===== config.mk =====
export PLATFORM = ihp-sg13g2
export DESIGN_NAME = pool_engine_flat
export DESIGN_NICKNAME = d
export VERILOG_FILES = /design/src/rtl/nn_pkg.sv /design/src/rtl/pool_engine_if.sv /design/src/rtl/pool_max4.sv /design/src/rtl/pool_engine.sv /design/src/flat_wrapper.sv
export SDC_FILE = /design/constraint.sdc
export NUM_CORES = 1
export LEC_CHECK = 0
export ABC_AREA = 1
export BUFFER_PORTS_ARGS = -buffer_cell sg13g2_buf_2
export CAP_MARGIN = 10
export CELL_PAD_IN_SITES_DETAIL_PLACEMENT = 0
export CELL_PAD_IN_SITES_GLOBAL_PLACEMENT = 1
export CORE_UTILIZATION = 45
export CTS_BUF_LIST = sg13g2_buf_8
export DETAILED_ROUTE_END_ITERATION = 8
export PLACE_DENSITY_LB_ADDON = 0.1
export SYNTH_ARGS = -nofsm -noshare
export SYNTH_HDL_FRONTEND = slang
export SYNTH_SLANG_ARGS = --single-unit
export TNS_END_PERCENT = 5

===== constraint.sdc =====
create_clock -name clk -period 3.58 [get_ports clk]
set_input_delay 0.895 -clock clk [delete_from_list [all_inputs] [get_ports clk]]
set_output_delay 0.895 -clock clk [all_outputs]
set_load 0.005 [all_outputs]

===== src/rtl/nn_pkg.sv =====
// Shared CNN accelerator constants: word widths, top-level layer state codes, pool geometry.
// Latency: n/a (definitions only).
// Backpressure: n/a.
package nn_pkg;

    localparam int DATSIZE = 22;   // feature word width
    localparam int PARSIZE = 16;   // weight/parameter word width
    localparam int FPSHIFT = 14;   // fixed-point fraction bits

    // Top-level layer state encodings
    localparam logic [3:0] ST_READ  = 4'b0001;
    localparam logic [3:0] ST_CONV1 = 4'b0010;
    localparam logic [3:0] ST_POOL1 = 4'b0011;
    localparam logic [3:0] ST_CONV2 = 4'b0100;
    localparam logic [3:0] ST_POOL2 = 4'b0101;
    localparam logic [3:0] ST_CONV3 = 4'b0110;
    localparam logic [3:0] ST_POOL3 = 4'b0111;

    // Pooled output geometry per pool layer
    localparam int POOL1_H = 16, POOL1_W = 16, POOL1_C = 16;
    localparam int POOL2_H = 8,  POOL2_W = 8,  POOL2_C = 32;
    localparam int POOL3_H = 4,  POOL3_W = 4,  POOL3_C = 64;

    typedef enum logic [1:0] {
        P_IDLE  = 2'd0,
        P_RUN   = 2'd1,
        P_DRAIN = 2'd2,
        P_FIN   = 2'd3
    } pool_fsm_t;

    // Last index of each counter, so wrap tests are a plain equality
    typedef struct packed {
        logic [5:0] c_last;
        logic [5:0] y_last;
        logic [5:0] x_last;
    } pool_dims_t;

    function automatic logic is_pool_state(input logic [3:0] st);
        return (st == ST_POOL1) || (st == ST_POOL2) || (st == ST_POOL3);
    endfunction

    function automatic pool_dims_t pool_dims(input logic [3:0] st);
        pool_dims_t d;
        d = '0;
        case (st)
            ST_POOL1: begin
                d.c_last = 6'(POOL1_C - 1);
                d.y_last = 6'(POOL1_H - 1);
                d.x_last = 6'(POOL1_W - 1);
            end
            ST_POOL2: begin
                d.c_last = 6'(POOL2_C - 1);
                d.y_last = 6'(POOL2_H - 1);
                d.x_last = 6'(POOL2_W - 1);
            end
            ST_POOL3: begin
                d.c_last = 6'(POOL3_C - 1);
                d.y_last = 6'(POOL3_H - 1);
                d.x_last = 6'(POOL3_W - 1);
            end
            default: d = '0;
        endcase
        return d;
    endfunction

endpackage


===== src/rtl/pool_engine_if.sv =====
// Bundle of controller handshake, pool-buffer read port and conv-buffer write port.
// Latency: n/a (wiring only); read data returns one cycle after the strobe.
// Backpressure: none; both buffers accept a strobe every cycle.
interface pool_engine_if #(
    parameter int DATSIZE = nn_pkg::DATSIZE
);
    logic [3:0]           state;
    logic                 start;
    logic                 busy;
    logic                 done;

    logic                 pool_read_en;
    logic [5:0]           pool_read_y;
    logic [5:0]           pool_read_x;
    logic [5:0]           pool_read_c;
    logic                 pool_read_updown;
    logic [2*DATSIZE-1:0] pool_read_data;

    logic                 conv_write_en;
    logic [5:0]           conv_write_y;
    logic [5:0]           conv_write_x;
    logic [5:0]           conv_write_c;
    logic [DATSIZE-1:0]   conv_write_data;

    // The pool engine side
    modport master (
        input  state, start, pool_read_data,
        output busy, done,
        output pool_read_en, pool_read_y, pool_read_x, pool_read_c, pool_read_updown,
        output conv_write_en, conv_write_y, conv_write_x, conv_write_c, conv_write_data
    );

    // Controller plus buffers side
    modport slave (
        output state, start, pool_read_data,
        input  busy, done,
        input  pool_read_en, pool_read_y, pool_read_x, pool_read_c, pool_read_updown,
        input  conv_write_en, conv_write_y, conv_write_x, conv_write_c, conv_write_data
    );

endinterface


===== src/rtl/pool_max4.sv =====
// Two-stage signed max of a 2x2 window delivered as an up pair then a down pair; POOL_RELU_EN adds a zero clamp.
// Latency: up pair held on cap_up, result registered on cap_dn (out valid the cycle after cap_dn).
// Backpressure: none; accepts a new window every two cycles, kill zeroes the output register.
module pool_max4 #(
    parameter int DATSIZE = 22
) (
    input  logic                 clk,
    input  logic                 rst,
    input  logic                 kill,
    input  logic                 cap_up,
    input  logic                 cap_dn,
    input  logic [2*DATSIZE-1:0] din,
    output logic [DATSIZE-1:0]   max_q
);

    logic signed [DATSIZE-1:0] lo;
    logic signed [DATSIZE-1:0] hi;
    logic signed [DATSIZE-1:0] pair_max;
    logic signed [DATSIZE-1:0] hold;
    logic signed [DATSIZE-1:0] max3;
    logic signed [DATSIZE-1:0] result;

    assign lo       = din[DATSIZE-1:0];
    assign hi       = din[2*DATSIZE-1:DATSIZE];
    assign pair_max = (hi > lo) ? hi : lo;
    assign max3     = (hold > pair_max) ? hold : pair_max;

`ifdef POOL_RELU_EN
    // Fused ReLU: negative window maxima become zero
    assign result = max3[DATSIZE-1] ? '0 : max3;
`else
    assign result = max3;
`endif

    // Stage 1: keep the larger of the two up-row pixels
    always_ff @(posedge clk) begin
        if (rst) begin
            hold <= '0;
        end else if (cap_up) begin
            hold <= pair_max;
        end
    end

    // Stage 2: final max becomes the write data; zero outside write cycles
    always_ff @(posedge clk) begin
        if (rst || kill) begin
            max_q <= '0;
        end else if (cap_dn) begin
            max_q <= result;
        end else begin
            max_q <= '0;
        end
    end

endmodule


===== src/rtl/pool_engine.sv =====
// 2x2 stride-2 max-pool sequencer: reads up/down row pairs, writes one pooled word per two cycles (POOL_RELU_EN selects fused ReLU).
// Latency: write 3 cycles after its up-row read; done 2*H*W*C+4 cycles after start is accepted.
// Backpressure: none; any change of the layer state while active aborts the pass without done.
module pool_engine
    import nn_pkg::*;
#(
    parameter int DATSIZE = nn_pkg::DATSIZE
) (
    input  logic          clk,
    input  logic          rst,
    pool_engine_if.master bus
);

    pool_fsm_t          fsm;
    logic [3:0]         run_state;
    pool_dims_t         dims;

    logic               rd_en;
    logic               rd_updown;
    logic [5:0]         rd_y;
    logic [5:0]         rd_x;
    logic [5:0]         rd_c;
    logic               busy_q;
    logic               done_q;

    logic               cap_up;
    logic               cap_dn;
    logic [5:0]         pend_y;
    logic [5:0]         pend_x;
    logic [5:0]         pend_c;
    logic               wr_en;
    logic [5:0]         wr_y;
    logic [5:0]         wr_x;
    logic [5:0]         wr_c;
    logic [DATSIZE-1:0] wr_data;

    logic               active;
    logic               abort;
    logic               last_pix;
    logic               pipe_empty;

    assign active     = (fsm == P_RUN) || (fsm == P_DRAIN);
    assign abort      = active && (bus.state != run_state);
    assign last_pix   = (rd_c == dims.c_last) && (rd_y == dims.y_last) && (rd_x == dims.x_last);
    assign pipe_empty = !cap_up && !cap_dn && !wr_en;

    // Sequencer: issues up/down reads, walks x then y then c, then drains and pulses done
    always_ff @(posedge clk) begin
        if (rst) begin
            fsm       <= P_IDLE;
            run_state <= '0;
            dims      <= '0;
            rd_en     <= 1'b0;
            rd_updown <= 1'b0;
            rd_y      <= '0;
            rd_x      <= '0;
            rd_c      <= '0;
            busy_q    <= 1'b0;
            done_q    <= 1'b0;
        end else begin
            done_q <= 1'b0;
            case (fsm)
                P_IDLE: begin
                    if (bus.start && is_pool_state(bus.state)) begin
                        fsm       <= P_RUN;
                        run_state <= bus.state;
                        dims      <= pool_dims(bus.state);
                        busy_q    <= 1'b1;
                        rd_en     <= 1'b1;
                        rd_updown <= 1'b0;
                        rd_y      <= '0;
                        rd_x      <= '0;
                        rd_c      <= '0;
                    end
                end
                P_RUN: begin
                    if (abort) begin
                        fsm       <= P_IDLE;
                        busy_q    <= 1'b0;
                        rd_en     <= 1'b0;
                        rd_updown <= 1'b0;
                        rd_y      <= '0;
                        rd_x      <= '0;
                        rd_c      <= '0;
                    end else if (!rd_updown) begin
                        rd_updown <= 1'b1;
                    end else begin
                        rd_updown <= 1'b0;
                        if (last_pix) begin
                            fsm   <= P_DRAIN;
                            rd_en <= 1'b0;
                            rd_y  <= '0;
                            rd_x  <= '0;
                            rd_c  <= '0;
                        end else if (rd_x != dims.x_last) begin
                            rd_x <= rd_x + 6'd1;
                        end else begin
                            rd_x <= '0;
                            if (rd_y != dims.y_last) begin
                                rd_y <= rd_y + 6'd1;
                            end else begin
                                rd_y <= '0;
                                rd_c <= rd_c + 6'd1;
                            end
                        end
                    end
                end
                P_DRAIN: begin
                    // Leave only once the final write has gone out
                    if (abort) begin
                        fsm    <= P_IDLE;
                        busy_q <= 1'b0;
                    end else if (pipe_empty) begin
                        fsm    <= P_FIN;
                        done_q <= 1'b1;
                    end
                end
                P_FIN: begin
                    fsm    <= P_IDLE;
                    busy_q <= 1'b0;
                end
                default: fsm <= P_IDLE;
            endcase
        end
    end

    // Write-side pipeline: track which read returns data and carry coordinates to the write
    always_ff @(posedge clk) begin
        if (rst || abort) begin
            cap_up <= 1'b0;
            cap_dn <= 1'b0;
            pend_y <= '0;
            pend_x <= '0;
            pend_c <= '0;
            wr_en  <= 1'b0;
            wr_y   <= '0;
            wr_x   <= '0;
            wr_c   <= '0;
        end else begin
            cap_up <= rd_en && !rd_updown;
            cap_dn <= rd_en && rd_updown;
            if (rd_en && rd_updown) begin
                pend_y <= rd_y;
                pend_x <= rd_x;
                pend_c <= rd_c;
            end
            wr_en <= cap_dn;
            wr_y  <= cap_dn ? pend_y : '0;
            wr_x  <= cap_dn ? pend_x : '0;
            wr_c  <= cap_dn ? pend_c : '0;
        end
    end

    pool_max4 #(
        .DATSIZE (DATSIZE)
    ) u_max4 (
        .clk    (clk),
        .rst    (rst),
        .kill   (abort),
        .cap_up (cap_up),
        .cap_dn (cap_dn),
        .din    (bus.pool_read_data),
        .max_q  (wr_data)
    );

    assign bus.busy             = busy_q;
    assign bus.done             = done_q;
    assign bus.pool_read_en     = rd_en;
    assign bus.pool_read_updown = rd_updown;
    assign bus.pool_read_y      = rd_y;
    assign bus.pool_read_x      = rd_x;
    assign bus.pool_read_c      = rd_c;
    assign bus.conv_write_en    = wr_en;
    assign bus.conv_write_y     = wr_y;
    assign bus.conv_write_x     = wr_x;
    assign bus.conv_write_c     = wr_c;
    assign bus.conv_write_data  = wr_data;

endmodule

===== src/flat_wrapper.sv =====
// flat-port wrapper written by rule: the top's interface ports become plain ports
module pool_engine_flat import nn_pkg::*;
#(
    parameter int DATSIZE = nn_pkg::DATSIZE
)
  (clk, rst, bus_state, bus_start, bus_pool_read_data, bus_busy, bus_done, bus_pool_read_en, bus_pool_read_y, bus_pool_read_x, bus_pool_read_c, bus_pool_read_updown, bus_conv_write_en, bus_conv_write_y, bus_conv_write_x, bus_conv_write_c, bus_conv_write_data);
  pool_engine_if #(.DATSIZE(DATSIZE)) bus_i ();
  input  logic clk;
  input  logic rst;
  input wire logic [$bits(bus_i.state)-1:0] bus_state;
  input wire logic [$bits(bus_i.start)-1:0] bus_start;
  input wire logic [$bits(bus_i.pool_read_data)-1:0] bus_pool_read_data;
  output wire logic [$bits(bus_i.busy)-1:0] bus_busy;
  output wire logic [$bits(bus_i.done)-1:0] bus_done;
  output wire logic [$bits(bus_i.pool_read_en)-1:0] bus_pool_read_en;
  output wire logic [$bits(bus_i.pool_read_y)-1:0] bus_pool_read_y;
  output wire logic [$bits(bus_i.pool_read_x)-1:0] bus_pool_read_x;
  output wire logic [$bits(bus_i.pool_read_c)-1:0] bus_pool_read_c;
  output wire logic [$bits(bus_i.pool_read_updown)-1:0] bus_pool_read_updown;
  output wire logic [$bits(bus_i.conv_write_en)-1:0] bus_conv_write_en;
  output wire logic [$bits(bus_i.conv_write_y)-1:0] bus_conv_write_y;
  output wire logic [$bits(bus_i.conv_write_x)-1:0] bus_conv_write_x;
  output wire logic [$bits(bus_i.conv_write_c)-1:0] bus_conv_write_c;
  output wire logic [$bits(bus_i.conv_write_data)-1:0] bus_conv_write_data;
  assign bus_i.state = bus_state;
  assign bus_i.start = bus_start;
  assign bus_i.pool_read_data = bus_pool_read_data;
  assign bus_busy = bus_i.busy;
  assign bus_done = bus_i.done;
  assign bus_pool_read_en = bus_i.pool_read_en;
  assign bus_pool_read_y = bus_i.pool_read_y;
  assign bus_pool_read_x = bus_i.pool_read_x;
  assign bus_pool_read_c = bus_i.pool_read_c;
  assign bus_pool_read_updown = bus_i.pool_read_updown;
  assign bus_conv_write_en = bus_i.conv_write_en;
  assign bus_conv_write_y = bus_i.conv_write_y;
  assign bus_conv_write_x = bus_i.conv_write_x;
  assign bus_conv_write_c = bus_i.conv_write_c;
  assign bus_conv_write_data = bus_i.conv_write_data;
  pool_engine #(.DATSIZE(DATSIZE)) u_core (.clk(clk), .rst(rst), .bus(bus_i));
endmodule

==> Flow_metrics.wiki, run 1 <==
{| class="wikitable"
! Metric !! Value
|-
| Post-CTS Setup Bufs || 0
|-
| Detail Route Antenna Nets || 0
|-
| First-pass detailed-route iteration total || 4
|-
| Portion of netlist area occupied by mux cells || 0%
|-
| Final critical-path setup slack || ~340 ps
|-
| Filler Cell Count || around 1500
|-
| Total congestion overflow after global routing || 0
|-
| Required time of the critical path || 3750 ps
|-
| Total power divided by cell area || 281 nW/um2
|-
| Synthesized-area fraction occupied by ao, oa, aoi and oai cells || 11.2%
|-
| Critical Path Fanout Max || 8
|-
| Critical path endpoint category || flop
|-
| Clock latency on the worst-skew pair || approximately 300 ps
|-
| Slowest stage delay, CP || between 150 and 200 ps
|-
| Count leader, synth || sg13g2_nand2_1
|-
| Number of gates resized after cts || 0
|-
| Initial core utilization || 45.9%
|-
| Worst EP arrival || around 3400 ps
|-
| Worst-Margin Slew || between 300 and 400 ps
|-
| Violations in the final reports || fanout limit
|-
| Startpoint of the worst hold path || u_core.pend_y[3]$_SDFFE_PP0P_
|-
| Highest clock rate || roughly 300 MHz
|-
| Top-Level Pins || ~110
|-
| Half-perimeter wire length after placement || 18700 um
|-
| R2r worst-path depth || 14
|-
| Combinational family with the most area after synthesis || simple AND/OR/NAND/NOR gates
|-
| Worst VDD drop || between 6 and 7 mV
|-
| Max-fanout violation count || 1
|-
| Post-synthesis xor/xnor area fraction || around 2.5%
|-
| Antenna Diode Count || 0
|-
| Longest Clk Path Bufs || 3
|-
| Largest area contributor in the synthesized netlist || sg13g2_dfrbpq_1
|-
| Max-cap violation count || 0
|-
| H-tree lvl count || 5
|-
| Largest registers || u_core.u_max4.hold x22, u_core.u_max4.max_q x22
|-
| Final layout net count || 1197
|-
| Metal3 Routed Length || around 11000 um
|-
| Share of synthesized cell area in and, or, nand and nor gates || between 30 and 40%
|-
| Clock transition at the register clock pins on the worst setup and hold paths after CTS || roughly 20 ps
|-
| Sink Count || 116
|-
| Root buffer cell || sg13g2_buf_8
|-
| Number of failing hold endpoints at the final stage || 0
|-
| Tmin final || approximately 3200 ps
|-
| Final Slew Violations || 0
|-
| Routed length on Metal2 || between 10000 and 15000 um
|-
| Number of design rule violations left after detail routing || 0
|-
| Run status || finished, violations left
|-
| Dpl cell area || 13800 um2
|-
| Floorplan die width || approximately 200 um
|-
| Sink of the worst hold path || u_core.bus.conv_write_y[3]$_SDFF_PP0_
|-
| Number of global-route vias before repair || ~6100
|-
| Pre-CTS worst setup slack || roughly 65 ps
|-
| Summed area of non-filler cells in the final layout || approximately 15000 um2
|-
| Path type of the worst min-delay path || reg -> reg
|-
| Sum of Metal4 wire segment lengths after detailed routing || 188 um
|-
| DRT Wirelength || between 20000 and 25000 um
|-
| # Taps || 0
|-
| Synthesized area per cell || 14.0 um2
|-
| Multi-input gate area || a little over 5000 um2
|-
| Headroom to the max-slew limit || 84.6%
|-
| Non-filler instance count after layout || 1156
|-
| Most frequent cells after synthesis || sg13g2_nand2_1, sg13g2_nor2_1, sg13g2_dfrbpq_1, sg13g2_inv_1, sg13g2_a21oi_1
|-
| Global placer's final weighted congestion || 0.527
|-
| Proportion of layout cells with a drive suffix above 1 || roughly 18%
|-
| Sequential cell area || roughly 5700 um2
|-
| Initial DRC Count || 201
|-
| Initial antenna violation count || 0
|-
| Vias after detailed routing || between 5000 and 6000
|-
| Core Footprint || 25600 um2
|-
| Average detailed-routed wire length per instance || between 20 and 25 um
|-
| Vertical extent of the die || roughly 200 um
|-
| Critical Path Start Type || input port
|-
| Row count || 42
|-
| Startpoint of the worst-slack reg-to-reg timing path || u_core.run_state[1]$_SDFFE_PP0P_
|-
| CTS tree || built
|-
| Final worst path period share || approximately nine tenths
|-
| Cell types with the largest area share after synthesis || sg13g2_dfrbpq_1, sg13g2_nand2_1, sg13g2_nor2_1, sg13g2_a21oi_1, sg13g2_inv_1
|-
| Setup violators final || 0
|-
| Type of the worst setup path || in -> reg
|-
| Mean number of vias per cell || ~5.0
|-
| Worst Skew || about 8.6 ps
|-
| Placed cell count || roughly 1100
|-
| Top_reg_cell synth || sg13g2_dfrbpq_1
|-
| Post-Syn Area || 11800 um2
|-
| Share of the synthesized area in the top cell type || 48.4%
|-
| GRT Resource Usage Total || between 8 and 9%
|-
| Total of flip-flops plus latches after synthesis || between 100 and 150
|-
| Cell depth of the worst hold path || 1
|-
| Slowest stage cell on the critical path || sg13g2_nor2b_2
|-
| Yosys warns || 1
|-
| Number of CTS-inserted buffers || 49
|-
| End of the worst register-to-register path || u_core.bus.pool_read_c[0]$_SDFFE_PP0P_
|-
| Sequential area share after synthesis || 48.4%
|-
| Largest net degree at the start of global routing || 17
|-
| Post-CTS Hold Buffers || 0
|-
| Leakage Power || between 700 and 800 nW
|-
| Global-route wire length before repair || ~38000 um
|-
| Top cell by count, worst path || sg13g2_nand2_2
|-
| Instance count of the mapped netlist || 840
|-
| Post-synth cell types || 32
|-
| Setup Total Neg Slack || 0 ps
|-
| Die Footprint || between 30000 and 40000 um2
|-
| # port buffers || roughly 110
|-
| Syn-to-layout area delta || 27.9%
|-
| RSZ-0062 raised after global routing || no
|-
| Minimum setup slack among reg-to-reg paths || between 1500 and 2000 ps
|}
==> routing by layer <==
| metal | GRT usage, % | up-vias | share of wire (%) |
|---|---|---|---|
| Metal4 | 0.0115 | 0 | 0.81 |
| Metal3 | 13.9 | 27 | 46 |
| Metal5 | 0 | - | 0 |
| Metal2 | 19.7 | 2472 | 53 |
| Metal1 | - | 3296 | - |
==> cell usage in the layout (no fill, tap or decap), types with 3 or more instances in the layout <==
cell,count
sg13g2_nand3_1,37
sg13g2_xnor2_1,11
sg13g2_o21ai_1,55
sg13g2_inv_1,114
sg13g2_buf_2,120
sg13g2_nor2b_1,45
sg13g2_a21o_1,4
sg13g2_a21oi_1,71
sg13g2_nor4_1,3
sg13g2_nor2_1,127
sg13g2_tiehi,116
sg13g2_nand3b_1,7
sg13g2_buf_1,44
sg13g2_nor4_2,4
sg13g2_nand4_1,7
sg13g2_inv_2,3
sg13g2_xor2_1,9
sg13g2_nor3_1,30
sg13g2_nand2_2,17
sg13g2_dfrbpq_1,116
sg13g2_nand2b_1,8
sg13g2_buf_8,54
sg13g2_and2_1,4
sg13g2_nand2_1,134
sg13g2_a21oi_2,3
sg13g2_a22oi_1,6
==> cell type report <==
type	count	share of cell area, %
tie cells	116	5.60
flip-flops and latches	116	37.8
clock buffers	49	7.69
inverters	106	3.91
repair buffers	170	10.3
clock inverters	12	0.435
multi-input cells	587	34.3
==> worst max-delay path, delay by kind of cell <==
family	cells	cell delay (ps)
buffers and inverters	7	700
AND/OR/NAND/NOR	19	1580
AO/OA/AOI/OAI	3	230
==> worst max-delay path by stage <==
stage,slack [ps],start,depth (start not counted),end
final,340,bus_pool_read_data[42],29,u_core.u_max4.max_q[1]$_SDFF_PP0_
after global placement,60,bus_pool_read_data[7],31,u_core.u_max4.max_q[0]$_SDFF_PP0_
after floorplan,500,bus_pool_read_data[34],26,u_core.u_max4.max_q[17]$_SDFF_PP0_
after detailed placement,60,bus_pool_read_data[42],28,u_core.u_max4.max_q[1]$_SDFF_PP0_
after global routing,50,bus_pool_read_data[42],29,u_core.u_max4.max_q[1]$_SDFF_PP0_
after CTS,350,bus_pool_read_data[16],30,u_core.u_max4.max_q[1]$_SDFF_PP0_
==> per-stage QoR <==
step | hold WS [ps] | power [mW] | util [%]
final | 274 | 4.22 | 58.7
after global routing | 283 | 4.43 | 58.7
after CTS | 278 | 4.25 | 58.7
after detailed placement | 271 | 2.78 | 53.9
after global placement | 273 | 2.77 | 53.9
after floorplan | 258 | 2.54 | -
==> logic make-up (layout without fill, tap and decap cells) <==
| kind of cell | Yosys count | count (layout) |
|---|---|---|
| AO/OA/AOI/OAI | 140 | 140 |
| buffers and inverters | 136 | 337 |
| flip-flops | 116 | 116 |
| other | 1 | 116 |
| XOR/XNOR | 20 | 20 |
| AND/OR/NAND/NOR | 427 | 427 |
==> power by group <==
part	switching (mW)	internal, mW
clock network	0.455	1.01
logic	0.437	0.293
registers	0.0817	1.95
Power figures use the tool's default switching activity.
==> inputs of run 2 (changes only) <==
Settings changed: ABC_AREA 1 to not set, CORE_MARGIN set to 17, CORE_UTILIZATION 45 to 46.
==> run 2 against run 1 <==
Effect of this change:
- the flow still finishes with violations (fanout limit)
- sequential power decreased by 9.9%
- total power decreased by 12%
- register-to-register slack got worse by 100 ps
- largest cell class is now multi-input combinational cells
==> Flow_metrics.wiki, run 2 <==
{| class="wikitable"
! Metric !! Value
|-
| Run status || finished, violations left
|-
| Violations in the final reports || fanout limit
|-
| Share of synthesized cell area in and, or, nand and nor gates || between 20% and 30%
|-
| Final layout net count || 1130
|-
| Critical Path Fanout Max || 8
|-
| Highest clock rate || between 300 and 400 MHz
|-
| Critical path endpoint category || flop
|-
| Average detailed-routed wire length per instance || 23.3 um
|-
| Root buffer cell || sg13g2_buf_8
|-
| Setup Total Neg Slack || 0 ps
|-
| Total congestion overflow after global routing || 0
|-
| Number of global-route vias before repair || 6266
|-
| Placed cell count || approximately 1000
|-
| Share of the synthesized area in the top cell type || between 40% and 50%
|-
| Longest Clk Path Bufs || 3
|-
| Summed area of non-filler cells in the final layout || 15400 um2
|-
| Initial DRC Count || roughly 240
|-
| Crit path buffers/inverters || 5
|-
| Die Footprint || between 30000 and 40000 um2
|-
| Post-CTS Setup Bufs || 0
|-
| Synthesized-area fraction occupied by ao, oa, aoi and oai cells || approximately 11%
|-
| Number of design rule violations left after detail routing || 0
|-
| Pre-CTS worst setup slack || -18.3 ps
|-
| Vertical extent of the die || just under 200 um
|-
| Antenna Diode Count || 0
|-
| Post-CTS Hold Buffers || 0
|-
| Non-filler instance count after layout || between 1000 and 1500
|-
| Instance count of the mapped netlist || between 800 and 900
|-
| Mean number of vias per cell || around 5.3
|-
| DRT Wirelength || roughly 25000 um
|-
| Number of failing hold endpoints at the final stage || 0
|-
| Final critical-path setup slack || roughly 290 ps
|-
| Final worst path period share || around nine tenths
|-
| GRT Resource Usage Total || between 8 and 9%
|-
| Syn-to-layout area delta || 23.8%
|-
| Family with the most delay on the worst path || compound AO/OA/AOI/OAI gates
|-
| # Taps || 0
|-
| Startpoint of the worst-slack reg-to-reg timing path || u_core.bus.pool_read_x[0]$_SDFFE_PP0P_
|-
| Core Footprint || approximately 26000 um2
|-
| Number of CTS-inserted buffers || 49
|-
| Synthesized area per cell || ~16 um2
|-
| H-tree lvl count || 5
|-
| Leakage Power || about 740 nW
|-
| Headroom to the max-slew limit || a little under nine tenths
|-
| Path type of the worst min-delay path || reg -> reg
|-
| First-pass detailed-route iteration total || 4
|-
| Largest net degree at the start of global routing || 17
|-
| Ordered cell list for the critical path || buf_2 -> nand2b_1 -> nor2b_2 -> nand4_1 -> a221oi_1 -> o21ai_1 -> a221oi_1 -> buf_2 -> buf_8 -> buf_1 -> mux2_1 -> a221oi_1 -> o21ai_1 -> and2_1 -> a21o_1 -> a21oi_2 -> buf_2 -> mux2_1
|-
| Largest registers || u_core.u_max4.hold x22, u_core.u_max4.max_q x22
|-
| Type of the worst setup path || in -> reg
|-
| Total of flip-flops plus latches after synthesis || 116
|-
| Post-synth cell types || 37
|-
| Setup violators final || 0
|-
| Sink Count || around 120
|-
| Top-Level Pins || 114
|-
| Yosys warns || 1
|-
| Slowest stage delay, CP || 250 ps
|-
| Count leader, synth || sg13g2_dfrbpq_1
|-
| Dpl cell area || between 10000 and 15000 um2
|-
| Number of gates resized after cts || 0
|-
| CTS tree || built
|-
| Worst EP arrival || ~3500 ps
|-
| Post-synthesis xor/xnor area fraction || 6.30%
|-
| # port buffers || around 110
|-
| Tmin final || ~3300 ps
|-
| Post-Syn Area || roughly 12000 um2
|-
| Worst-Margin Slew || 352 ps
|-
| Clock latency on the worst-skew pair || 300 ps
|-
| Commonest non-fill, non-tap cells in the layout || sg13g2_buf_2, sg13g2_dfrbpq_1, sg13g2_tiehi, sg13g2_nor2_1, sg13g2_nand2_1
|-
| Global placer's final weighted congestion || 0.496
|-
| Required time of the critical path || 3760 ps
|-
| Initial antenna violation count || 0
|-
| Vias after detailed routing || 5818
|-
| Critical Path Start Type || input port
|-
| Slowest stage cell on the critical path || sg13g2_nand4_1
|-
| Detail Route Antenna Nets || 0
|-
| Max-fanout violation count || 1
|-
| RSZ-0062 raised after global routing || no
|-
| Max-cap violation count || 0
|-
| Top_reg_cell synth || sg13g2_dfrbpq_1
|-
| Global-route wire length before repair || ~40000 um
|-
| Clock transition at the register clock pins on the worst setup and hold paths after CTS || about 20 ps
|-
| Row count || 42
|-
| Final Slew Violations || 0
|-
| Sequential area share after synthesis || a little under half
|-
| Largest area contributor in the synthesized netlist || sg13g2_dfrbpq_1
|-
| Total power divided by cell area || around 240 nW/um2
|-
| Startpoint of the worst hold path || u_core.pend_x[3]$_SDFFE_PP0P_
|-
| Cell types with the largest area share after synthesis || sg13g2_dfrbpq_1, sg13g2_mux2_1, sg13g2_a21oi_1, sg13g2_nor2_1, sg13g2_xnor2_1
|-
| Half-perimeter wire length after placement || about 20000 um
|-
| Initial core utilization || about 48%
|-
| Worst VDD drop || about 3.6 mV
|-
| Floorplan die width || 198 um
|-
| Portion of netlist area occupied by mux cells || approximately 6.3%
|-
| Worst hold slack across all endpoints || around 270 ps
|-
| Most frequent cells after synthesis || sg13g2_dfrbpq_1, sg13g2_nor2_1, sg13g2_nand2_1, sg13g2_a21oi_1, sg13g2_and2_1
|-
| Crit path from || bus_pool_read_data[37]
|-
| Combinational family with the most area after synthesis || simple AND/OR/NAND/NOR gates
|-
| Proportion of layout cells with a drive suffix above 1 || between 15 and 20%
|-
| Worst Skew || a little under 7 ps
|}
run 2: cell types whose count changed after synthesis, sizes merged, moves of 7 or more:
cell    before  now
nand3       37   11
mux2         0   43
a221oi       1   11
buf         30   54
nand2b       8   25
and2         4   52
xor2         9   19
o21ai       55   42
nand2      151   69
nor2b       47   26
nand4        7   14
nor2       127   83
xnor2       11   35
inv        106   51
run 2: power by group:
part,switching [mW],internal [mW],total (mW)
Sequential,0.0267,1.80,1.83
Combinational,0.234,0.163,0.397
Clock,0.474,1.01,1.48
run 2: cells by family after synthesis:
kind of cell,after synthesis
buffers and inverters,105
XOR/XNOR,54
multiplexers,43
flip-flops,116
other,1
AND/OR/NAND/NOR,341
AO/OA/AOI/OAI,141
run 2: worst paths after layout:
path / end / slack, ps / cells past startpoint
setup reg to reg: u_core.bus.pool_read_c[5]$_SDFFE_PP0P_ / 1470 / 12
hold reg to reg: u_core.bus.conv_write_x[3]$_SDFF_PP0_ / 270 / 1
setup / recovery: u_core.u_max4.max_q[6]$_SDFF_PP0_ / 290 / 18
hold / removal: u_core.bus.conv_write_x[3]$_SDFF_PP0_ / 270 / 1
run 2: per-stage QoR:
stage / util (%) / total power [mW]
finish: 59.2 / 3.70
global route: 59.2 / 3.84
detailed placement: 54.5 / 2.23
floorplan: - / 2.13
global placement: 54.5 / 2.23
CTS: 59.2 / 3.72
run 2: cell type report:
class	count	area (um2)
Clock inverter	12	65.3
Tie cell	116	842
Multi-Input combinational cell	579	5930
Fill cell	1454	10600
Sequential cell	116	5680
Clock buffer	49	1160
Timing Repair Buffer	166	1440
Inverter	51	278
run 2: layer usage:
metal,up-vias,wire length [um],track usage (%)
Metal5,-,0,0
Metal4,0,255,0
Metal3,49,11700,14.8
Metal2,2550,13500,20.8
Metal1,3219,-,-
